`src/rtl/fp_norm_pkg.sv`:
```
// Shared types and default widths for the floating-point mantissa normalizer.
package fp_norm_pkg;

  localparam int unsigned DEF_MANT_W = 279;
  localparam int unsigned DEF_EXP_W  = 8;
  localparam int unsigned DEF_STEP   = 8;

  typedef enum logic [1:0] {
    IDLE,
    SHIFT,
    DONE
  } state_e;

  typedef enum logic [1:0] {
    OP_DONE,
    OP_COARSE,
    OP_SINGLE,
    OP_UFLOW
  } step_op_e;

endpackage

```
`src/rtl/fp_norm_step.sv`:
```
// One normalization step: picks done / coarse shift / single shift / underflow
// from the current working registers and produces the next mantissa and exponent.
module fp_norm_step
  import fp_norm_pkg::*;
#(
  parameter int unsigned MANT_W = DEF_MANT_W,
  parameter int unsigned EXP_W  = DEF_EXP_W,
  parameter int unsigned STEP   = DEF_STEP
) (
  input  logic [MANT_W-1:0] mant_cur,
  input  logic [EXP_W-1:0]  exp_cur,
  output logic [MANT_W-1:0] mant_nxt,
  output logic [EXP_W-1:0]  exp_nxt,
  output step_op_e          op
);

  localparam logic [EXP_W-1:0] STEP_EXP = EXP_W'(STEP);
  localparam logic [EXP_W-1:0] ONE_EXP  = EXP_W'(1);

  logic top_zero;
  assign top_zero = (mant_cur[MANT_W-1 -: STEP] == '0);

  // Strict '>' on both shift paths keeps the exponent at or above 1.
  always_comb begin
    op       = OP_DONE;
    mant_nxt = mant_cur;
    exp_nxt  = exp_cur;
    if (mant_cur[MANT_W-1]) begin
      op = OP_DONE;
    end else if (top_zero && (exp_cur > STEP_EXP)) begin
      op       = OP_COARSE;
      mant_nxt = mant_cur << STEP;
      exp_nxt  = exp_cur - STEP_EXP;
    end else if (exp_cur > ONE_EXP) begin
      op       = OP_SINGLE;
      mant_nxt = mant_cur << 1;
      exp_nxt  = exp_cur - ONE_EXP;
    end else begin
      op = OP_UFLOW;
    end
  end

endmodule

```
`src/rtl/fp_norm_sequencer.sv`:
```
// Iterative mantissa normalizer: accepts an operand, shifts it left until the MSB
// is set or the exponent bottoms out, then holds the result until consumed.
module fp_norm_sequencer
  import fp_norm_pkg::*;
#(
  parameter int unsigned MANT_W = DEF_MANT_W,
  parameter int unsigned EXP_W  = DEF_EXP_W,
  parameter int unsigned STEP   = DEF_STEP
) (
  input  logic              clk,
  input  logic              reset,
  input  logic              in_valid,
  output logic              in_ready,
  input  logic [EXP_W-1:0]  exp_in,
  input  logic [MANT_W-1:0] mant_in,
  output logic              out_valid,
  input  logic              out_ready,
  output logic [EXP_W-1:0]  exp_out,
  output logic [MANT_W-1:0] mant_out,
  output logic              zero,
  output logic              underflow,
  output logic              busy
);

  state_e            state_q, state_d;
  logic [EXP_W-1:0]  exp_q, exp_d;
  logic [MANT_W-1:0] mant_q, mant_d;
  logic              zero_q, zero_d;
  logic              underflow_q, underflow_d;

  logic [MANT_W-1:0] step_mant;
  logic [EXP_W-1:0]  step_exp;
  step_op_e          step_op;

  fp_norm_step #(
    .MANT_W (MANT_W),
    .EXP_W  (EXP_W),
    .STEP   (STEP)
  ) u_step (
    .mant_cur (mant_q),
    .exp_cur  (exp_q),
    .mant_nxt (step_mant),
    .exp_nxt  (step_exp),
    .op       (step_op)
  );

  always_comb begin
    state_d     = state_q;
    exp_d       = exp_q;
    mant_d      = mant_q;
    zero_d      = zero_q;
    underflow_d = underflow_q;
    unique case (state_q)
      IDLE: begin
        if (in_valid) begin
          exp_d       = exp_in;
          mant_d      = mant_in;
          zero_d      = 1'b0;
          underflow_d = 1'b0;
          if (mant_in == '0) begin
            state_d = DONE;
            zero_d  = 1'b1;
            exp_d   = '0;
          end else if (mant_in[MANT_W-1]) begin
            state_d = DONE;
          end else if (exp_in <= EXP_W'(1)) begin
            state_d     = DONE;
            underflow_d = 1'b1;
          end else begin
            state_d = SHIFT;
          end
        end
      end
      SHIFT: begin
        mant_d = step_mant;
        exp_d  = step_exp;
        case (step_op)
          OP_DONE:  state_d = DONE;
          OP_UFLOW: begin
            state_d     = DONE;
            underflow_d = 1'b1;
          end
          default:  state_d = SHIFT;
        endcase
      end
      DONE: begin
        if (out_ready) state_d = IDLE;
      end
      default: state_d = IDLE;
    endcase
  end

  always_ff @(posedge clk or posedge reset) begin
    if (reset) begin
      state_q     <= IDLE;
      exp_q       <= '0;
      mant_q      <= '0;
      zero_q      <= 1'b0;
      underflow_q <= 1'b0;
    end else begin
      state_q     <= state_d;
      exp_q       <= exp_d;
      mant_q      <= mant_d;
      zero_q      <= zero_d;
      underflow_q <= underflow_d;
    end
  end

  assign in_ready  = (state_q == IDLE);
  assign out_valid = (state_q == DONE);
  assign busy      = (state_q == SHIFT);
  assign exp_out   = exp_q;
  assign mant_out  = mant_q;
  assign zero      = zero_q;
  assign underflow = underflow_q;

endmodule

```
`config.mk`:
```
export PLATFORM = asap7
export DESIGN_NAME = fp_norm_sequencer
export DESIGN_NICKNAME = d
export VERILOG_FILES = /design/src/rtl/fp_norm_pkg.sv /design/src/rtl/fp_norm_step.sv /design/src/rtl/fp_norm_sequencer.sv
export SDC_FILE = /design/constraint.sdc
export NUM_CORES = 1
export LEC_CHECK = 0
export BUFFER_PORTS_ARGS = -buffer_cell BUFx2_ASAP7_75t_R
export CAP_MARGIN = 20
export CELL_PAD_IN_SITES_DETAIL_PLACEMENT = 1
export CELL_PAD_IN_SITES_GLOBAL_PLACEMENT = 1
export CORE_UTILIZATION = 45
export CORNER = TC
export CTS_CLUSTER_SIZE = 12
export DETAILED_ROUTE_END_ITERATION = 12
export HOLD_SLACK_MARGIN = 6.0
export PLACE_DENSITY_LB_ADDON = 0.08
export SYNTH_ARGS = -nofsm -noshare
export SYNTH_HDL_FRONTEND = slang
export SYNTH_SLANG_ARGS = --single-unit
```
`constraint.sdc`:
```
# times in ps, capacitances in fF
create_clock -name clk -period 2960 [get_ports clk]
set_clock_uncertainty 20 [all_clocks]
set_input_delay 444 -clock clk [delete_from_list [all_inputs] [get_ports clk]]
set_output_delay 444 -clock clk [all_outputs]
set_load 1 [all_outputs]
```
`asap7_excerpts/config.mk`:
```
# Some lines of asap7/config.mk
# A value set with ?= is a default, which the design's own settings replace.
export DONT_USE_CELLS          = *x1p*_ASAP7* *xp*_ASAP7*
export DONT_USE_CELLS          += SDF* ICG*
export IO_PLACER_H             ?= M4
export IO_PLACER_V             ?= M5
export MIN_ROUTING_LAYER       ?= M2
export MIN_CLK_ROUTING_LAYER   ?= M4
export MAX_ROUTING_LAYER       ?= M7
```
`asap7_excerpts/tech.lef`:
```
# Some lines of asap7/lef/asap7_tech_1x_201209.lef
LAYER M2
  TYPE ROUTING ;
  DIRECTION HORIZONTAL ;
  WIDTH 0.018 ;
  PITCH 0.045 0.036 ;
END M2
LAYER M3
  TYPE ROUTING ;
  DIRECTION VERTICAL ;
  PITCH 0.036 ;
  WIDTH 0.018 ;
END M3
LAYER M4
  TYPE ROUTING ;
  DIRECTION HORIZONTAL ;
  PITCH 0.048 ;
  WIDTH 0.024 ;
END M4
LAYER M5
  TYPE ROUTING ;
  DIRECTION VERTICAL ;
  PITCH 0.048 ;
  WIDTH 0.024 ;
END M5
LAYER M6
  TYPE ROUTING ;
  DIRECTION HORIZONTAL ;
  PITCH 0.064 ;
  WIDTH 0.032 ;
END M6
LAYER M7
  TYPE ROUTING ;
  DIRECTION VERTICAL ;
  PITCH 0.064 ;
  WIDTH 0.032 ;
  TYPE ROUTING ;
  DIRECTION VERTICAL ;
END M7
# Some lines of asap7/lef/asap7sc7p5t_28_R_1x_220121a.lef
SITE asap7sc7p5t
  CLASS CORE ;
  SIZE 0.054 BY 0.270 ;
END asap7sc7p5t
```
`asap7_excerpts/setRC.tcl`:
```
# Some lines of asap7/setRC.tcl
# kohm/um and fF/um, for estimates until the routed wires are extracted.
set_layer_rc -layer M2 -resistance 4.62311E-02 -capacitance 1.84542E-01
set_layer_rc -layer M3 -resistance 3.63251E-02 -capacitance 1.53955E-01
set_layer_rc -layer M4 -resistance 2.03083E-02 -capacitance 1.89434E-01
set_layer_rc -layer M5 -resistance 1.93005E-02 -capacitance 1.71593E-01
set_layer_rc -layer M6 -resistance 1.18619E-02 -capacitance 1.76146E-01
set_layer_rc -layer M7 -resistance 1.25311E-02 -capacitance 1.47030E-01
set_wire_rc -signal -resistance 3.23151E-02 -capacitance 1.73323E-01
set_wire_rc -clock -resistance 5.13971E-02 -capacitance 1.44549E-01
```
`asap7_excerpts/cells.lib`:
```
/* An excerpt, not the whole library; the values are those that the flow read. Cells: for some kinds
   of gate, the type with the most instances after synthesis (run 1). Some cells of the worst setup
   path after layout (run 1) are included. Some of that path's arcs have their delay table, with
   only the index points near the path's slews and loads. Where several tables fit an arc's edges,
   the slowest sets its delay; tables that set no delay on this path are left out. The other tables
   are samples, cut to their first index points. Units and nominal conditions, the same in each
   file, are given once. Other cells, attributes and tables are omitted. */
/* asap7/lib/NLDM/asap7sc7p5t_AO_RVT_TT_nldm_211120.lib.gz */
library (asap7sc7p5t_AO_RVT_TT_nldm_211120) {
  delay_model : table_lookup;
  capacitive_load_unit (1,ff);
  leakage_power_unit : "1pW";
  time_unit : "1ps";
  voltage_unit : "1V";
  nom_temperature : 25;
  nom_voltage : 0.7;
  operating_conditions (PVT_0P7V_25C) {
    process : 1;
    temperature : 25;
    voltage : 0.7;
  }
  lu_table_template (delay_template_7x7_x1) {
    variable_1 : input_net_transition;
    variable_2 : total_output_net_capacitance;
  }
  cell (AO21x1_ASAP7_75t_R) {
    area : 0.08748;
    leakage_power () {
      value : 121.333;
    }
    pin (Y) {
      direction : output;
      function : "(A1 * A2) + (B)";
    }
    pin (A1) {
      direction : input;
      capacitance : 0.556025;
      rise_capacitance : 0.556025;
      fall_capacitance : 0.547479;
    }
    pin (A2) {
      direction : input;
      capacitance : 0.57002;
      rise_capacitance : 0.57002;
      fall_capacitance : 0.56961;
    }
    pin (B) {
      direction : input;
      capacitance : 0.570737;
      rise_capacitance : 0.56451;
      fall_capacitance : 0.570737;
    }
  }
  cell (AO32x1_ASAP7_75t_R) {
    area : 0.11664;
    pin (Y) {
      direction : output;
      function : "(A1 * A2 * A3) + (B1 * B2)";
      timing () {
        related_pin : "B1";
        timing_sense : positive_unate;
        timing_type : combinational;
        when : "(A1 * A2 * !A3 * B2)";
        cell_rise (delay_template_7x7_x1) {
          index_1 ("10, 20, 40");
          index_2 ("0.72, 1.44");
          values ( \
            "24.3975, 28.3548", \
            "27.4928, 31.416", \
            "33.0769, 37.0781" \
          );
        }
      }
    }
    pin (A1) {
      direction : input;
      capacitance : 0.502399;
      rise_capacitance : 0.498511;
      fall_capacitance : 0.502399;
    }
    pin (A2) {
      direction : input;
      capacitance : 0.416872;
      rise_capacitance : 0.416872;
      fall_capacitance : 0.413182;
    }
    pin (A3) {
      direction : input;
      capacitance : 0.465327;
      rise_capacitance : 0.465327;
      fall_capacitance : 0.461051;
    }
    pin (B1) {
      direction : input;
      capacitance : 0.443051;
      rise_capacitance : 0.443051;
      fall_capacitance : 0.443037;
    }
    pin (B2) {
      direction : input;
      capacitance : 0.401133;
      rise_capacitance : 0.401133;
      fall_capacitance : 0.395474;
    }
  }
}
/* asap7/lib/NLDM/asap7sc7p5t_INVBUF_RVT_TT_nldm_220122.lib.gz */
library (asap7sc7p5t_INVBUF_RVT_TT_nldm_211120) {
  lu_table_template (delay_template_7x7_x1) {
    variable_1 : input_net_transition;
    variable_2 : total_output_net_capacitance;
  }
  cell (BUFx10_ASAP7_75t_R) {
    area : 0.20412;
    pin (Y) {
      direction : output;
      function : "A";
      timing () {
        related_pin : "A";
        timing_sense : positive_unate;
        timing_type : combinational;
        cell_rise (delay_template_7x7_x1) {
          index_1 ("80, 160, 320");
          index_2 ("46.08, 92.16");
          values ( \
            "58.7507, 77.9199", \
            "71.3263, 90.4453", \
            "87.8187, 106.78" \
          );
        }
      }
    }
    pin (A) {
      direction : input;
      capacitance : 1.20694;
      rise_capacitance : 1.20694;
      fall_capacitance : 1.20673;
    }
  }
  cell (BUFx2_ASAP7_75t_R) {
    area : 0.0729;
    pin (Y) {
      direction : output;
      function : "A";
      timing () {
        related_pin : "A";
        timing_sense : positive_unate;
        timing_type : combinational;
        cell_rise (delay_template_7x7_x1) {
          index_1 ("5, 10");
          index_2 ("2.88, 5.76");
          values ( \
            "20.4947, 26.5415", \
            "22.2233, 28.3809" \
          );
        }
      }
    }
    pin (A) {
      direction : input;
      capacitance : 0.534279;
      rise_capacitance : 0.534279;
      fall_capacitance : 0.53423;
    }
  }
  cell (INVx1_ASAP7_75t_R) {
    area : 0.04374;
    leakage_power () {
      value : 51.1588;
    }
    pin (Y) {
      direction : output;
      function : "!A";
    }
    pin (A) {
      direction : input;
      capacitance : 0.619928;
      rise_capacitance : 0.619928;
      fall_capacitance : 0.619647;
    }
  }
}
/* asap7/lib/NLDM/asap7sc7p5t_SEQ_RVT_TT_nldm_220123.lib */
library (asap7sc7p5t_SEQ_RVT_TT_nldm_220123) {
  power_lut_template (passive_power_template_7x1) {
    variable_1 : input_transition_time;
  }
  cell (DFFASRHQNx1_ASAP7_75t_R) {
    area : 0.37908;
    leakage_power () {
      value : 288.555;
    }
    pin (QN) {
      direction : output;
      function : "IQN";
    }
    pin (CLK) {
      direction : input;
      capacitance : 0.462899;
      rise_capacitance : 0.462899;
      fall_capacitance : 0.461096;
      internal_power () {
        when : "(!D * !RESETN * !SETN * !QN)";
        rise_power (passive_power_template_7x1) {
          index_1 ("5, 10");
          values ( \
            "0.267014, 0.264108" \
          );
        }
      }
    }
    pin (D) {
      direction : input;
      capacitance : 0.561679;
      rise_capacitance : 0.561679;
      fall_capacitance : 0.558755;
    }
    pin (RESETN) {
      direction : input;
      capacitance : 0.73979;
      rise_capacitance : 0.73979;
      fall_capacitance : 0.737324;
    }
    pin (SETN) {
      direction : input;
      capacitance : 1.07945;
      rise_capacitance : 1.07724;
      fall_capacitance : 1.07945;
    }
    ff (IQN,IQNN) {
      clear : "!SETN";
      clocked_on : "CLK";
      next_state : "!D";
      preset : "!RESETN";
    }
  }
}
/* asap7/lib/NLDM/asap7sc7p5t_SIMPLE_RVT_TT_nldm_211120.lib.gz */
library (asap7sc7p5t_SIMPLE_RVT_TT_nldm_211120) {
  lu_table_template (delay_template_7x7_x1) {
    variable_1 : input_net_transition;
    variable_2 : total_output_net_capacitance;
  }
  power_lut_template (power_template_7x7_x1) {
    variable_1 : input_transition_time;
    variable_2 : total_output_net_capacitance;
  }
  cell (AND3x1_ASAP7_75t_R) {
    area : 0.08748;
    leakage_power () {
      value : 100.76;
    }
    pin (Y) {
      direction : output;
      function : "(A * B * C)";
      timing () {
        related_pin : "C";
        timing_sense : positive_unate;
        timing_type : combinational;
        cell_rise (delay_template_7x7_x1) {
          index_1 ("20, 40, 80, 160, 320");
          index_2 ("0.72, 1.44, 2.88");
          values ( \
            "26.0358, 29.7683, 36.2138", \
            "28.9377, 32.7618, 39.3041", \
            "33.3822, 37.2865, 43.9505", \
            "39.6781, 43.7865, 50.6245", \
            "48.1156, 52.6303, 59.9047" \
          );
        }
      }
      internal_power () {
        related_pin : "C";
        rise_power (power_template_7x7_x1) {
          index_1 ("5, 10");
          index_2 ("0.72, 1.44, 2.88");
          values ( \
            "0.0961498, 0.100344, 0.104852", \
            "0.092988, 0.09699, 0.101525" \
          );
        }
      }
    }
    pin (A) {
      direction : input;
      capacitance : 0.589755;
      rise_capacitance : 0.589102;
      fall_capacitance : 0.589755;
    }
    pin (B) {
      direction : input;
      capacitance : 0.553015;
      rise_capacitance : 0.553015;
      fall_capacitance : 0.541101;
    }
    pin (C) {
      direction : input;
      capacitance : 0.55229;
      rise_capacitance : 0.55229;
      fall_capacitance : 0.539277;
    }
  }
}
```
Word level (Yosys, flattened, before mapping)

Cells that the tools add are included.

Register bits: 291
Logic and storage cells: 59

Order comparisons: 3
Equality and inequality tests: 8
Mux-type cells: 28
Reduce and logical (&&, ||, !) cells: 12
$add $sub $neg: 2

Operator list:

| operator              | count |
|---|---|
| $mux W279             | 4 |
| $pmux W279 S2         | 1 |
| $logic_not A279 Y1    | 1 |
| $mux W8               | 5 |
| $mux W2               | 8 |
| $pmux W8 S2           | 1 |
| $gt A8 B1 Y1 const B  | 1 |
| $gt A8 B4 Y1 const B  | 1 |
| $le A8 B1 Y1 const B  | 1 |
| $logic_not A8 Y1      | 1 |
| $sub A8 B1 Y8 const B | 1 |
| $sub A8 B4 Y8 const B | 1 |
| $mux W1               | 7 |
| $pmux W2 S3           | 1 |
| $reduce_and A2 Y1     | 3 |
| $eq A2 B2 Y1 const B  | 2 |
| $logic_not A2 Y1      | 2 |
| $ne A2 B1 Y1 const B  | 2 |
| $ne A2 B2 Y1 const B  | 2 |
| $reduce_and A4 Y1     | 1 |
| $ne A3 B1 Y1 const B  | 1 |
| $reduce_and A3 Y1     | 1 |
| $eq A2 B1 Y1 const B  | 1 |
| $pmux W1 S2           | 1 |
| 3 further kinds       | 3 |

Logic depth before layout (Yosys ltp)

Gate-level depths: netlist (run 1).

Depth after elaboration: 8
Mapped depth: 10

By module

A second synthesis (run 1) with hierarchy kept.

Cells, all modules: 2643
Area, all modules: 321.868 um2

Modules (own cells, without submodules):

| module            | area an instance (um2) | cells each | times used |
|---|---|---|---|
| fp_norm_sequencer | 247.816                | 1949       | 1 |
| fp_norm_step      | 74.052                 | 694        | 1 |

Worst setup path after synthesis (run 1)

Ideal clock, no wire load.

Path kind: input-to-reg
Start: input port mant_in[132]
End: register exp_q[6], in the netlist exp_out[6]
Required time: 2931.6 ps
Data arrival time: 723.3 ps
Path buffers: 1
Setup slack: 2208.3 ps
Cell stages on the path: 8
Path through: OR4x1 -> OR5x1 -> OR5x1 -> OR4x1 -> OR4x1 -> BUFx6f -> AO32x1 -> AO21x2

Cells in the longest elaborated chain, start to end: 4

RTL lines:

| item                 | line                     | source |
|---|---|---|
| from (decl)          | fp_norm_sequencer.sv:15  | `input logic [MANT_W-1:0] mant_in,` |
| $logic_not A279 Y1   | fp_norm_sequencer.sv:60  | `if (mant_in == '0) begin` |
| $mux W8              | fp_norm_sequencer.sv:60  |  |
| $mux W8              | fp_norm_sequencer.sv:55  | `if (in_valid) begin` |
| $pmux W8 S2          | fp_norm_sequencer.sv:53  | `unique case (state_q)` |
| to (signal assigned) | fp_norm_sequencer.sv:102 | `exp_q <= exp_d;` |
| to (decl)            | fp_norm_sequencer.sv:26  | `logic [EXP_W-1:0] exp_q, exp_d;` |

No other way between the ends. The select of a mux whose other input is x is not followed.
A chain may end at the register's enable or synchronous reset.

Worst setup path after layout (run 1)

Start: input port in_valid
End: register exp_q[6], in the netlist exp_out[6]

Cells in the longest elaborated chain, start to end: 2

RTL lines:

| item                        | line                    | source |
|---|---|---|
| from (decl)                 | fp_norm_sequencer.sv:12 | `input logic in_valid,` |
| $ne A2 B2 Y1 (no line)      | -                       |  |
| $reduce_and A4 Y1 (no line) | -                       |  |

No other way between the ends.

The excerpt's cells in the synthesized netlist (run 1)

Instances and area:

| library cell     | count | total area (um2) |
|---|---|---|
| INVx1            | 295   | 12.903 |
| DFFASRHQNx1      | 291   | 110.312 |
| AND3x1           | 276   | 24.144 |
| AO21x1           | 275   | 24.057 |
| BUFx2            | 199   | 14.507 |
| AO32x1           | 5     | 0.583 |
| other types (26) | 721   | 82.290 |
| total            | 2062  | 268.797 |

Cell delays on the worst setup path of the routed design (run 1)

Extracted parasitics: loads include the wires, and delays are computed at the effective capacitance, not at the whole load.

Path kind: input-to-reg
Input arrival: 444.0 ps

Arcs:

| library cell | arc   | edge in and out | input wire delay (ps) | input slew (ps) | fanout | load (fF) | arc delay (ps) | arrival at the output (ps) |
|---|---|---|---|---|---|---|---|---|
| BUFx2        | A->Y  | rise->rise      | 0.1                   | 0.5             | 6      | 5.04      | 23.2           | 467.3 |
| AND3x1       | C->Y  | rise->rise      | 0.3                   | 26.8            | 2      | 1.86      | 32.6           | 500.3 |
| BUFx3        | A->Y  | rise->rise      | 0.1                   | 24.1            | 81     | 62.27     | 82.8           | 583.2 |
| BUFx10       | A->Y  | rise->rise      | 24.3                  | 221.2           | 89     | 71.80     | 69.0           | 676.5 |
| BUFx24       | A->Y  | rise->rise      | 55.6                  | 185.5           | 102    | 79.04     | 61.6           | 793.6 |
| AND3x1       | C->Y  | rise->rise      | 56.1                  | 184.8           | 1      | 0.50      | 39.7           | 889.5 |
| AO32x1       | B1->Y | rise->rise      | 0.0                   | 15.4            | 1      | 0.93      | 27.2           | 916.7 |
| AO21x2       | B->Y  | rise->rise      | 0.1                   | 17.1            | 1      | 0.81      | 18.3           | 935.1 |

Data arrival time: 935.1 ps
Required time: 3015.3 ps
Setup slack: 2080.2 ps

==> out/qor_table.md, run 1 <==
| Quantity | This run | Unit |
|:---|:---|:---|
| Number of standard cells after synthesis | 2062 | - |
| Area growth, synth to finish | 22.24 | % |
| Number of cells traversed by the worst register-to-register path | 8 | - |
| Postcts setup bufs | 0 | - |
| Number of instances resized during post-cts repair | 0 | - |
| Startpoint of the worst setup timing path | in_valid | - |
| Overflow left after global routing | 0 | - |
| Aggregate global-route resource usage | 15.66 | % |
| Switching share of total power | 38.86 | % |
| Largest area contributor in the netlist | DFFASRHQNx1_ASAP7_75t_R | - |
| Insertion delay to the later sink of the worst-skew pair | 100 | ps |
| Diode insertion count for antenna repair | 0 | - |
| Clock buffers created by TritonCTS | 28 | - |
| Synth unique cells | 32 | - |
| NetSw | 0.3097 | mW |
| Power per standard cell area | 2426 | mW/mm^2 |
| Length of the first detailed-routing pass in iterations | 5 | - |
| Part of the power in registers | 32.7 | % |
| Post-synth design cell area | 268.8 | um^2 |
| Clock period minus worst slack | 879.8 | ps |
| Status | complete, no violations | - |
| Class of the tightest hold or removal check | flip-flop to flip-flop | - |
| Number of levels the H-tree was split into | 1 | - |
| Total leakage power | 236.5 | nW |
| Number of I/O port buffers | 582 | - |
| Area of the core | 593.1 | um^2 |
| Clock sink total | 291 | - |
| Post-detailed-route wirelength per cell | 3.240 | um |
| Detail-routed via count per cell | 8.718 | - |
| Clock tree from TritonCTS | done | - |
| Final period utilization | 29.72 | % |
| First-iteration detailed-routing DRC count | 1128 | - |
| R2R Path Start | state_q[1]$_DFFE_PP0P_ | - |
| Critical path destination | exp_out[6]$_DFFE_PP0P_ | - |
| Critical Path Source Type | input pin | - |
| Warnings, synthesis | 1 | - |
| Leading cell types in the layout, fill and taps excluded | BUFx2_ASAP7_75t_R, INVx1_ASAP7_75t_R, DFFASRHQNx1_ASAP7_75t_R, TIEHIx1_ASAP7_75t_R, AND3x1_ASAP7_75t_R | - |
| Worst vdd ir | 719.6 | uV |
| Detailed placement HPWL | 6792 | um |
| Most frequent standard cell in the layout excluding fill and tap cells | BUFx2_ASAP7_75t_R | - |
| Top-level I/O count | 583 | - |
| Synth top area share | 41.04 | % |
| Power share of the clock group | 13.7 | % |
| Data required, critical path | 3015 | ps |
| Setup repair after global routing missed its margin | no | - |
| Final Hold Viols | 0 | - |
| Total via count after detailed routing | 25779 | - |
| Clock Tree Root | BUFx8_ASAP7_75t_R | - |
| Floorplan die width | 26.44 | um |
| Endpoint of the worst register-to-register path | mant_out[46]$_DFFE_PP0P_ | - |
| Least-Margin Pin Slew | 312.6 | ps |
| Full die area | 699.1 | um^2 |
| Highest Clock Rate | 1.137 | GHz |
| Number of max-slew violations in the final report | 0 | - |
| Data arrival time of the worst path | 935 | ps |
| Combinational group share of total power | 53.6 | % |
| Number of global-route vias before repair | 23345 | - |
| Sum of routed wire length over all layers | 9581 | um |
| Antenna Nets Post-Route | 0 | - |
| Global-route wire length before repair | 13910 | um |
| Starting Density | 45.32 | % |
| Maximum root-to-sink buffer count | 3 | - |
| Worst hold path stage count | 1 | - |
| Pin count of the biggest net entering global routing | 258 | - |
| Endpoint class of the critical path | flip-flop | - |
| Fraction of layout instances using a drive strength above 1 | 33.74 | % |
| Final nets | 3068 | - |
| Utilization after layout | 55.40 | % |
| Y dimension of the die | 26.44 | um |
| Post-Syn Area per Cell | 0.1304 | um^2 |
| DRC violations left | 0 | - |
| Maximum fanout encountered on the critical timing path | 102 | - |
| Count of endpoints failing setup in the final report | 0 | - |
| Row count | 90 | - |
| Clk slew on worst S/H paths | 13 | ps |
| Int Pwr | 0.4871 | mW |
| Hold buffers post-CTS | 0 | - |
| Final TNS setup | 0 | ps |
| RD Place Congestion | 0.6071 | - |
| Synthesis-stage register bit count | 291 | - |
| Largest cells by area after synthesis | DFFASRHQNx1_ASAP7_75t_R, OA33x2_ASAP7_75t_R, AND3x1_ASAP7_75t_R, AO21x1_ASAP7_75t_R, NOR2x1_ASAP7_75t_R | - |
| Count of max-cap constraint violations | 0 | - |
| Sequential fraction of the synthesis area | 41.04 | % |
| Setup slack of the worst register-to-register path | 2135 | ps |
| Crit Path Category | input pin to flip-flop | - |
| FILL cells | 4453 | - |
| Tightest slew margin relative to the limit | 2.321 | % |
-- power by group through the flow --
stage / clock [mW] / combinational [mW] / sequential (mW)
floorplan: 0 / 0.308 / 0.257
global placement: 0 / 0.415 / 0.262
detailed placement: 0 / 0.419 / 0.263
CTS: 0.109 / 0.420 / 0.261
global route: 0.113 / 0.444 / 0.264
finish: 0.109 / 0.428 / 0.261
-- through the flow --
stage / instance area (um^2) / hold WS [ps] / power (mW) / instances / setup slack [ps]
after global placement: 315.6 / 41.86 / 0.6772 / 2918 / 2099
final: 328.6 / 41.76 / 0.7971 / 2957 / 2080
after floorplan: 281.5 / 38.90 / 0.5649 / 2352 / 1691
after CTS: 324.9 / 41.53 / 0.7897 / 2948 / 2108
after detailed placement: 315.6 / 41.78 / 0.6811 / 2918 / 2101
after global routing: 328.6 / 43.71 / 0.8213 / 2957 / 2096
-- cell type report --
cell class / instances / area, um^2 / share of cell area [%]
multi-input cells: 1259 / 129.5 / 39.42
flip-flops and latches: 291 / 110.3 / 33.57
repair buffers: 610 / 48.49 / 14.76
inverters: 296 / 13.02 / 3.962
tie cells: 291 / 12.73 / 3.874
clock buffers: 28 / 8.544 / 2.600
well taps: 180 / 5.249 / 1.597
clock inverters: 2 / 0.7290 / 0.2219
-- worst max-delay path: stages --
cell and delay, ps:
BUFx2_ASAP7_75t_R 23, AND3x1_ASAP7_75t_R 33, BUFx3_ASAP7_75t_R 83, BUFx10_ASAP7_75t_R 69, BUFx24_ASAP7_75t_R 62, AND3x1_ASAP7_75t_R 40
AO32x1_ASAP7_75t_R 27, AO21x2_ASAP7_75t_R 18
-- how the worst min path moves through the flow --
stage / startpoint / endpoint
5_1_grt: mant_out[275]$_DFFE_PP0P_ / mant_out[275]$_DFFE_PP0P_
4_1_cts: mant_out[275]$_DFFE_PP0P_ / mant_out[275]$_DFFE_PP0P_
3_3_place_gp: mant_out[275]$_DFFE_PP0P_ / mant_out[275]$_DFFE_PP0P_
6_report: mant_out[275]$_DFFE_PP0P_ / mant_out[275]$_DFFE_PP0P_
3_5_place_dp: mant_out[275]$_DFFE_PP0P_ / mant_out[275]$_DFFE_PP0P_
2_1_floorplan: mant_out[273]$_DFFE_PP0P_ / mant_out[273]$_DFFE_PP0P_
-- sequential cells by signal (all words and copies together), names as in the netlist --
name and flops:
underflow 1, mant_out 279, zero 1, exp_out 8, state_q 2
-- cells by family after synthesis --
group | share of synthesized area (%)
buffers and inverters | 10.77
flip-flops | 41.04
AND/OR/NAND/NOR | 22.17
other | 0.01627
AO/OA/AOI/OAI | 26.01
-- synthesized netlist by cell type (all sizes together) --
cell type / count
INV: 296
DFFASRHQN: 291
AO21: 277
AND3: 276
NOR2: 267
OA33: 264
BUF: 215
OR4: 57
OR5: 29
AOI21: 18
NAND2: 18
OA211: 15
AOI22: 7
OAI21: 6
AO32: 5
AND2: 4
AND4: 3
OR2: 3
OA22: 2
OR3: 2
AO221: 1
AO22: 1
AO33: 1
AOI211: 1
NOR3: 1
OA21: 1
TIEHI: 1
-- metal layers --
metal | GRT usage [%] | wire length, um | vias to the layer above
M1 | - | - | 8729
M2 | 35.27 | 3147 | 14102
M3 | 31.32 | 4539 | 2548
M4 | 6.010 | 1444 | 396
M5 | 4.327 | 449 | 4
M6 | 0 | 0 | 0
M7 | 0 | 0 | -
(Power assumes the default switching activity.)
==> inputs of run 2 (changes only) <==
CORE_UTILIZATION = 42   (was 45)
clock period = 840 ps   (was 2960 ps; I/O delays follow)
==> out/qor_table.md, run 2 (synthesis results as in run 1) <==
| Quantity | This run | Unit | vs previous |
|:---|:---|:---|:---|
| Most frequent standard cell in the layout excluding fill and tap cells | BUFx2_ASAP7_75t_R | - | unchanged |
| Final TNS setup | 0 | ps | unchanged |
| Delay of the slowest cell on the worst path | 94 | ps | was 83 ps |
| Setup repair after global routing missed its margin | no | - | unchanged |
| Data arrival time of the worst path | 626 | ps | was 935 ps |
| Y dimension of the die | 27.30 | um | was 26.44 um |
| Area growth, synth to finish | 22.30 | % | was 22.24% |
| Clock period minus worst slack | 578.5 | ps |  |
| Area of the core | 634.6 | um^2 | was 593.1 um^2 |
| Antenna Nets Post-Route | 0 | - | unchanged |
| Clock Tree Root | BUFx8_ASAP7_75t_R | - | unchanged |
| Crit Path Category | flip-flop to flip-flop | - | was input pin to flip-flop |
| Critical Path Source Type | flip-flop | - | was input pin |
| Pin count of the biggest net entering global routing | 216 | - | was 258 |
| Storage element area | 110.3 | um^2 | unchanged |
| Total via count after detailed routing | 25592 | - | was 25779 |
| Placed Instance Area | 317.8 | um^2 | was 315.6 um^2 |
| Post-detailed-route wirelength per cell | 3.239 | um | was 3.240 um |
| Starting Density | 42.36 | % | was 45.32% |
| Area of the multi-input gates | 129.5 | um^2 | unchanged |
| DRC violations left | 0 | - | unchanged |
| Tightest slew margin relative to the limit | -1.890 | % | was 2.321% |
| Overflow left after global routing | 0 | - | unchanged |
| Data required, critical path | 888 | ps | was 3015 ps |
| Number of instances resized during post-cts repair | 0 | - | unchanged |
| Class of the tightest hold or removal check | input pin to async pin | - | was flip-flop to flip-flop |
| Final design instance area without fill | 328.7 | um^2 | was 328.6 um^2 |
| Final Hold Viols | 0 | - | unchanged |
| Clock sink total | 291 | - | unchanged |
| Fraction of layout instances using a drive strength above 1 | 33.65 | % | was 33.74% |
| Insertion delay to the later sink of the worst-skew pair | 100 | ps | about the same |
| Full die area | 745.2 | um^2 | was 699.1 um^2 |
| Final nets | 3064 | - | was 3068 |
| Length of the first detailed-routing pass in iterations | 6 | - | was 5 |
| Power per standard cell area | 8586 | mW/mm^2 | was 2426 mW/mm^2 |
| Worst path slowest cell | AO21x2_ASAP7_75t_R | - | was BUFx3_ASAP7_75t_R |
| Max reg flops | 279 | - | unchanged |
| Count of max-cap constraint violations | 0 | - | unchanged |
| Highest Clock Rate | 1.729 | GHz |  |
| Detailed placement HPWL | 6890 | um | was 6792 um |
| Endpoint class of the critical path | flip-flop | - | unchanged |
| CP Buf/Inv Count | 1 | - | was 4 |
| FILL cells | 4607 | - | was 4453 |
| RD Place Congestion | 0.5971 | - | was 0.6071 |
| Number of global-route vias before repair | 23298 | - | was 23345 |
| Maximum fanout encountered on the critical timing path | 215 | - | was 102 |
| Postcts setup bufs | 0 | - | unchanged |
| Hold buffers post-CTS | 0 | - | unchanged |
| Clk slew on worst S/H paths | 13 | ps | about the same |
| First-iteration detailed-routing DRC count | 931 | - | was 1128 |
| Diode insertion count for antenna repair | 0 | - | unchanged |
| Number of max-slew violations in the final report | 29 | - | was 0 |
| Number of levels the H-tree was split into | 1 | - | unchanged |
| Status | complete, but fails checks | - | was complete, no violations |
| Maximum root-to-sink buffer count | 3 | - | unchanged |
| Top-level I/O count | 583 | - | unchanged |
| Number of I/O port buffers | 582 | - | unchanged |
| Floorplan die width | 27.30 | um | was 26.44 um |
| Worst vdd ir | 3637 | uV | was 719.6 uV |
| Clock buffers created by TritonCTS | 28 | - | unchanged |
| Detail-routed via count per cell | 8.514 | - | was 8.718 |
| Total leakage power | 233.1 | nW | was 236.5 nW |
| Aggregate global-route resource usage | 14.95 | % | was 15.66% |
| Row count | 93 | - | was 90 |
| Violated checks | max-slew violations | - |  |
| Count of endpoints failing setup in the final report | 0 | - | unchanged |
| Sum of routed wire length over all layers | 9735 | um | was 9581 um |
| Cell chain of the critical path | AND3x1 > OR2x2 > AO21x2 > BUFx10 > NAND2x1 > OA211x2 > AOI21x1 | - | was BUFx2 > AND3x1 > BUFx3 > BUFx10 > BUFx24 > AND3x1 > AO32x1 > AO21x2 |
| Final period utilization | 68.87 | % |  |
| Least-Margin Pin Slew | 326.0 | ps | was 312.6 ps |
| Delay-heaviest family, CP | compound AO/OA/AOI/OAI gates | - | was buffers and inverters |
| Clock tree from TritonCTS | done | - | unchanged |
| Global-route wire length before repair | 13950 | um | was 13910 um |
| Leading cell types in the layout, fill and taps excluded | BUFx2_ASAP7_75t_R, INVx1_ASAP7_75t_R, DFFASRHQNx1_ASAP7_75t_R, TIEHIx1_ASAP7_75t_R, AND3x1_ASAP7_75t_R | - | unchanged |
==> run 2: cell count changes in the layout (fill, tap and decap cells not counted), sizes merged <==
cell     delta
BUF         -3
CKINVDC     -1
==> run 2: where the power goes <==
part | leakage (nW) | switching (mW) | internal [mW]
combinational | 165 | 0.764 | 0.755
sequential | 54.1 | 0.166 | 0.750
clock | 14.2 | 0.163 | 0.224
==> run 2: final cells by class <==
cell class              instances  area share, %
repair buffers                606          14.33
well taps                     233          2.067
tie cells                     291          3.872
inverters                     296          3.978
clock inverters                 1         0.1064
multi-input cells            1259          39.40
clock buffers                  29          2.697
flip-flops and latches        291          33.56
==> run 2: final timing paths <==
check	slack [ps]	startpoint	endpoint	depth (start not counted)
max in group asynchronous	506	reset	mant_out[228]$_DFFE_PP0P_	4
setup reg to reg	261	exp_out[2]$_DFFE_PP0P_	mant_out[4]$_DFFE_PP0P_	7
hold / removal	16	reset	mant_out[46]$_DFFE_PP0P_	2
hold reg to reg	41	mant_out[273]$_DFFE_PP0P_	mant_out[273]$_DFFE_PP0P_	1
setup / recovery	261	exp_out[2]$_DFFE_PP0P_	mant_out[4]$_DFFE_PP0P_	7
min in group clk	37	out_ready	state_q[1]$_DFFE_PP0P_	4
==> run 2: worst reg2reg max path, stage delays in order (launching register included) <==
cell and delay [ps]:
DFFASRHQNx1_ASAP7_75t_R 73, AND3x1_ASAP7_75t_R 36, OR2x2_ASAP7_75t_R 22, AO21x2_ASAP7_75t_R 95, BUFx10_ASAP7_75t_R 115, NAND2x1_ASAP7_75t_R 121, OA211x2_ASAP7_75t_R 53, AOI21x1_ASAP7_75t_R 13
==> run 2: stage by stage <==
step / std cells / worst slack, ps / power (mW) / utilization (%) / hold WS [ps]
3_3_place_gp: 2972 / 299.1 / 2.391 / 50.08 / 40.89
4_1_cts: 3002 / 288.8 / 2.791 / 51.53 / 21.90
2_1_floorplan: 2352 / 299.4 / 1.986 / - / 38.90
3_5_place_dp: 2972 / 292.2 / 2.402 / 50.08 / 42.03
6_report: 3006 / 261.5 / 2.823 / 51.80 / 16.02
5_1_grt: 3006 / 255.3 / 2.905 / 51.80 / 10.84
==> run 2: per-layer routing <==
| layer | vias to the layer above | routed length (um) | GRT usage [%] |
|---|---|---|---|
| M6 | 0 | 15 | 0.1681 |
| M2 | 14046 | 3159 | 33.25 |
| M3 | 2385 | 4691 | 30.34 |
| M4 | 434 | 1384 | 5.543 |
| M1 | 8721 | - | - |
| M7 | - | 0 | 0 |
| M5 | 6 | 484 | 4.118 |
==> inputs of run 3 (changes only) <==
ABC_AREA = 1   (was not set)
CORE_UTILIZATION = 40   (was 42)
clock period = 500 ps   (was 840 ps; I/O delays follow)
==> out/qor_table.md, run 3 <==
| Quantity | This run | Unit | vs previous |
|:---|:---|:---|:---|
| Status | complete, no violations | - | was complete, but fails checks |
| Length of the first detailed-routing pass in iterations | 4 | - | was 6 |
| Final worst setup slack | 16.27 | ps | was 261.5 ps |
| Final Hold Viols | 0 | - | unchanged |
| Clock tree from TritonCTS | done | - | unchanged |
| Max reg flops | 279 | - | unchanged |
| Maximum fanout encountered on the critical timing path | 76 | - | was 215 |
| Count of max-cap constraint violations | 0 | - | unchanged |
| Post-Syn Area per Cell | 0.1449 | um^2 | was 0.1304 um^2 |
| Crit Path Category | flip-flop to flip-flop | - | unchanged |
| Aggregate global-route resource usage | 14.05 | % | was 14.95% |
| Warnings, synthesis | 1 | - | unchanged |
| Insertion delay to the later sink of the worst-skew pair | 99 | ps | was 100 ps |
| Data required, critical path | 549 | ps | was 888 ps |
| Storage element area | 110.3 | um^2 | unchanged |
| Worst vdd ir | 4647 | uV | was 3637 uV |
| Routed length on M3 | 5186 | um | was 4691 um |
| Area growth, synth to finish | 33.03 | % | was 22.30% |
| DRC violations left | 0 | - | unchanged |
| Post-synth design cell area | 305.5 | um^2 | was 268.8 um^2 |
| Fraction of layout instances using a drive strength above 1 | 37.74 | % | was 33.65% |
| Post-detailed-route wirelength per cell | 2.863 | um | was 3.239 um |
| Number of instances resized during post-cts repair | 0 | - | unchanged |
| Final nets | 3712 | - | was 3064 |
| Clock buffers created by TritonCTS | 28 | - | unchanged |
| Row count | 102 | - | was 93 |
| GR Util M3 | 29.21 | % | was 30.34% |
| Routed wl M4 | 1064 | um | was 1384 um |
| Clock period minus worst slack | 483.7 | ps | was 578.5 ps |
| RD Place Congestion | 0.5880 | - | was 0.5971 |
| Final period utilization | 96.75 | % | was 68.87% |
| Largest cells by area after synthesis | DFFASRHQNx1_ASAP7_75t_R, AOI221x1_ASAP7_75t_R, AOI22x1_ASAP7_75t_R, NAND2x1_ASAP7_75t_R, NOR2x1_ASAP7_75t_R | - | was DFFASRHQNx1_ASAP7_75t_R, OA33x2_ASAP7_75t_R, AND3x1_ASAP7_75t_R, AO21x1_ASAP7_75t_R, NOR2x1_ASAP7_75t_R |
| M2 usage in global routing | 31.89 | % | was 33.25% |
| Number of standard cells after synthesis | 2108 | - | was 2062 |
| Full die area | 878.2 | um^2 | was 745.2 um^2 |
| Clock Tree Root | BUFx8_ASAP7_75t_R | - | unchanged |
| Count leader, synth | INVx1_ASAP7_75t_R | - | unchanged |
| Count of endpoints failing setup in the final report | 0 | - | unchanged |
| Total leakage power | 273.0 | nW | was 233.1 nW |
| Number of I/O port buffers | 582 | - | unchanged |
| Final design instance area without fill | 406.4 | um^2 | was 328.7 um^2 |
| Synth unique cells | 36 | - | was 32 |
| Largest area contributor in the netlist | DFFASRHQNx1_ASAP7_75t_R | - | unchanged |
| Global-route wire length before repair | 15500 | um | was 13950 um |
| Top-level I/O count | 583 | - | unchanged |
| Highest Clock Rate | 2.067 | GHz | was 1.729 GHz |
| M4 routing resource usage after global routing | 3.929 | % | was 5.543% |
| Area of the core | 759.9 | um^2 | was 634.6 um^2 |
| Synthesis-stage register bit count | 291 | - | unchanged |
| Dpl ws | 56.40 | ps | was 292.2 ps |
| Most frequent standard cell in the layout excluding fill and tap cells | BUFx2_ASAP7_75t_R | - | unchanged |
| Maximum root-to-sink buffer count | 3 | - | unchanged |
| Least-Margin Pin Slew | 272.0 | ps | was 326.0 ps |
| M2 wire length | 3784 | um | was 3159 um |
| Number of levels the H-tree was split into | 1 | - | unchanged |
| Synth top area share | 36.11 | % | was 41.04% |
| Clock sink total | 291 | - | unchanged |
| Sequential fraction of the synthesis area | 36.11 | % | was 41.04% |
| Dominant register cell in the synthesized netlist | DFFASRHQNx1_ASAP7_75t_R | - | unchanged |
| Worst hold slack | 12.14 | ps | was 16.02 ps |
| Class of the tightest hold or removal check | input pin to flip-flop | - | was input pin to async pin |
| Sum of routed wire length over all layers | 10530 | um | was 9735 um |
| Antenna Nets Post-Route | 0 | - | unchanged |
| Number of max-slew violations in the final report | 0 | - | was 29 |
| Async set-or-reset flop fraction in the synthesized netlist | 100.0 | % | unchanged |
| Pin count of the biggest net entering global routing | 77 | - | was 216 |
| Total Power | 5.018 | mW | was 2.823 mW |
| Detail-routed via count per cell | 7.540 | - | was 8.514 |
| FILL cells | 5462 | - | was 4607 |
| Power per standard cell area | 12350 | mW/mm^2 | was 8586 mW/mm^2 |
| Diode insertion count for antenna repair | 0 | - | unchanged |
| Data arrival time of the worst path | 533 | ps | was 626 ps |
| Non-filler instance count after layout | 3677 | - | was 3006 |
| Number of global-route vias before repair | 26039 | - | was 23298 |
| First-iteration detailed-routing DRC count | 411 | - | was 931 |
| Endpoint class of the critical path | flip-flop | - | unchanged |
| Tightest slew margin relative to the limit | 15.02 | % | was -1.890% |
| Clk slew on worst S/H paths | 13 | ps | about the same |
| Overflow left after global routing | 0 | - | unchanged |
| Leading cell types in the layout, fill and taps excluded | BUFx2_ASAP7_75t_R, INVx1_ASAP7_75t_R, NAND2x1_ASAP7_75t_R | - | was BUFx2_ASAP7_75t_R, INVx1_ASAP7_75t_R, DFFASRHQNx1_ASAP7_75t_R, TIEHIx1_ASAP7_75t_R, AND3x1_ASAP7_75t_R |
| Setup repair after global routing missed its margin | no | - | unchanged |
| Starting Density | 40.20 | % | was 42.36% |
| Final TNS setup | 0 | ps | unchanged |
| Floorplan die width | 29.64 | um | was 27.30 um |
| Utilization after layout | 53.48 | % | was 51.80% |
| Placed Instance Area | 359.3 | um^2 | was 317.8 um^2 |
| Critical Path Source Type | flip-flop | - | unchanged |
| Y dimension of the die | 29.64 | um | was 27.30 um |
| List of most frequent post-synthesis cells | INVx1_ASAP7_75t_R, NAND2x1_ASAP7_75t_R, DFFASRHQNx1_ASAP7_75t_R | - | was INVx1_ASAP7_75t_R, DFFASRHQNx1_ASAP7_75t_R, AND3x1_ASAP7_75t_R |
| Area of the multi-input gates | 164.9 | um^2 | was 129.5 um^2 |
| Total via count after detailed routing | 27726 | - | was 25592 |
| Most congested layer reported by global routing | M2 | - | unchanged |
| Detailed placement HPWL | 7443 | um | was 6890 um |
| Number of placed cells counting well taps | 3127 | - | was 2972 |
## run 3: changes by cell type in the layout (fill, tap and decap cells not counted), sizes merged, moves of 219 or more
cell,before,now
AOI221,0,223
BUF,635,1181
OA33,264,0
NAND2,18,357
AO21,277,53
AOI22,7,270
AND3,276,57
## run 3: logic make-up after synthesis
kind of cell | count (synthesis) | synth area share [%]
other cells | 1 | 0.01432
xor+xnor | 1 | 0.05250
flops | 291 | 36.11
simple gates | 727 | 23.01
compound gates | 588 | 30.91
buf+inv | 500 | 9.903
## run 3: area by class of cell
cell class | instances | share of cell area [%]
inverter | 341 | 3.767
tie | 291 | 3.132
clock inverter | 1 | 0.08610
tap | 256 | 1.837
multi-input combinational | 1316 | 40.57
timing repair buffer | 1152 | 21.28
clock buffer | 29 | 2.181
sequential | 291 | 27.14
## run 3: worst max-delay path, stage by stage (launching register included)
cell and delay, ps:
DFFASRHQNx1_ASAP7_75t_R 69, AND2x2_ASAP7_75t_R 32, AND3x1_ASAP7_75t_R 23, NAND2x1_ASAP7_75t_R 28
AND2x2_ASAP7_75t_R 53, AND2x4_ASAP7_75t_R 37, BUFx10_ASAP7_75t_R 28, AOI221x1_ASAP7_75t_R 50
AOI22x1_ASAP7_75t_R 26
## run 3: path summary, 6_finish.rpt
check	from	to	slack, ps	depth (start not counted)
min in group asynchronous	reset	mant_out[140]$_DFFE_PP0P_	20	5
max reg2reg	exp_out[4]$_DFFE_PP0P_	mant_out[232]$_DFFE_PP0P_	16	8
min reg2reg	mant_out[264]$_DFFE_PP0P_	mant_out[264]$_DFFE_PP0P_	38	1
max in group asynchronous	reset	mant_out[221]$_DFFE_PP0P_	264	6
max	exp_out[4]$_DFFE_PP0P_	mant_out[232]$_DFFE_PP0P_	16	8
min	mant_in[175]	mant_out[175]$_DFFE_PP0P_	12	4
## run 3: routing by layer
| metal | vias to the layer above | part of all wire (%) |
|---|---|---|
| M4 | 400 | 10 |
| M6 | 0 | 0 |
| M7 | - | 0 |
| M2 | 15839 | 36 |
| M5 | 4 | 4.7 |
| M1 | 9606 | - |
| M3 | 1877 | 49 |
## run 3: report_power, final
| part | switching [mW] | leakage, nW | internal (mW) |
|---|---|---|---|
| Clock | 0.275 | 14.2 | 0.377 |
| Combinational | 1.78 | 205 | 1.04 |
| Sequential | 0.285 | 54.2 | 1.26 |
| Total | 2.34 | 273 | 2.68 |
## run 3: what timing repair did
| action | 4_1_cts | 5_1_grt |
|---|---|---|
| hold buffers | 517 | 1 |
| hold endpoints to repair | 352 | 3 |
| endpoints found under the setup margin | 0 | 2 |
| setup buffers | 0 | 2 |
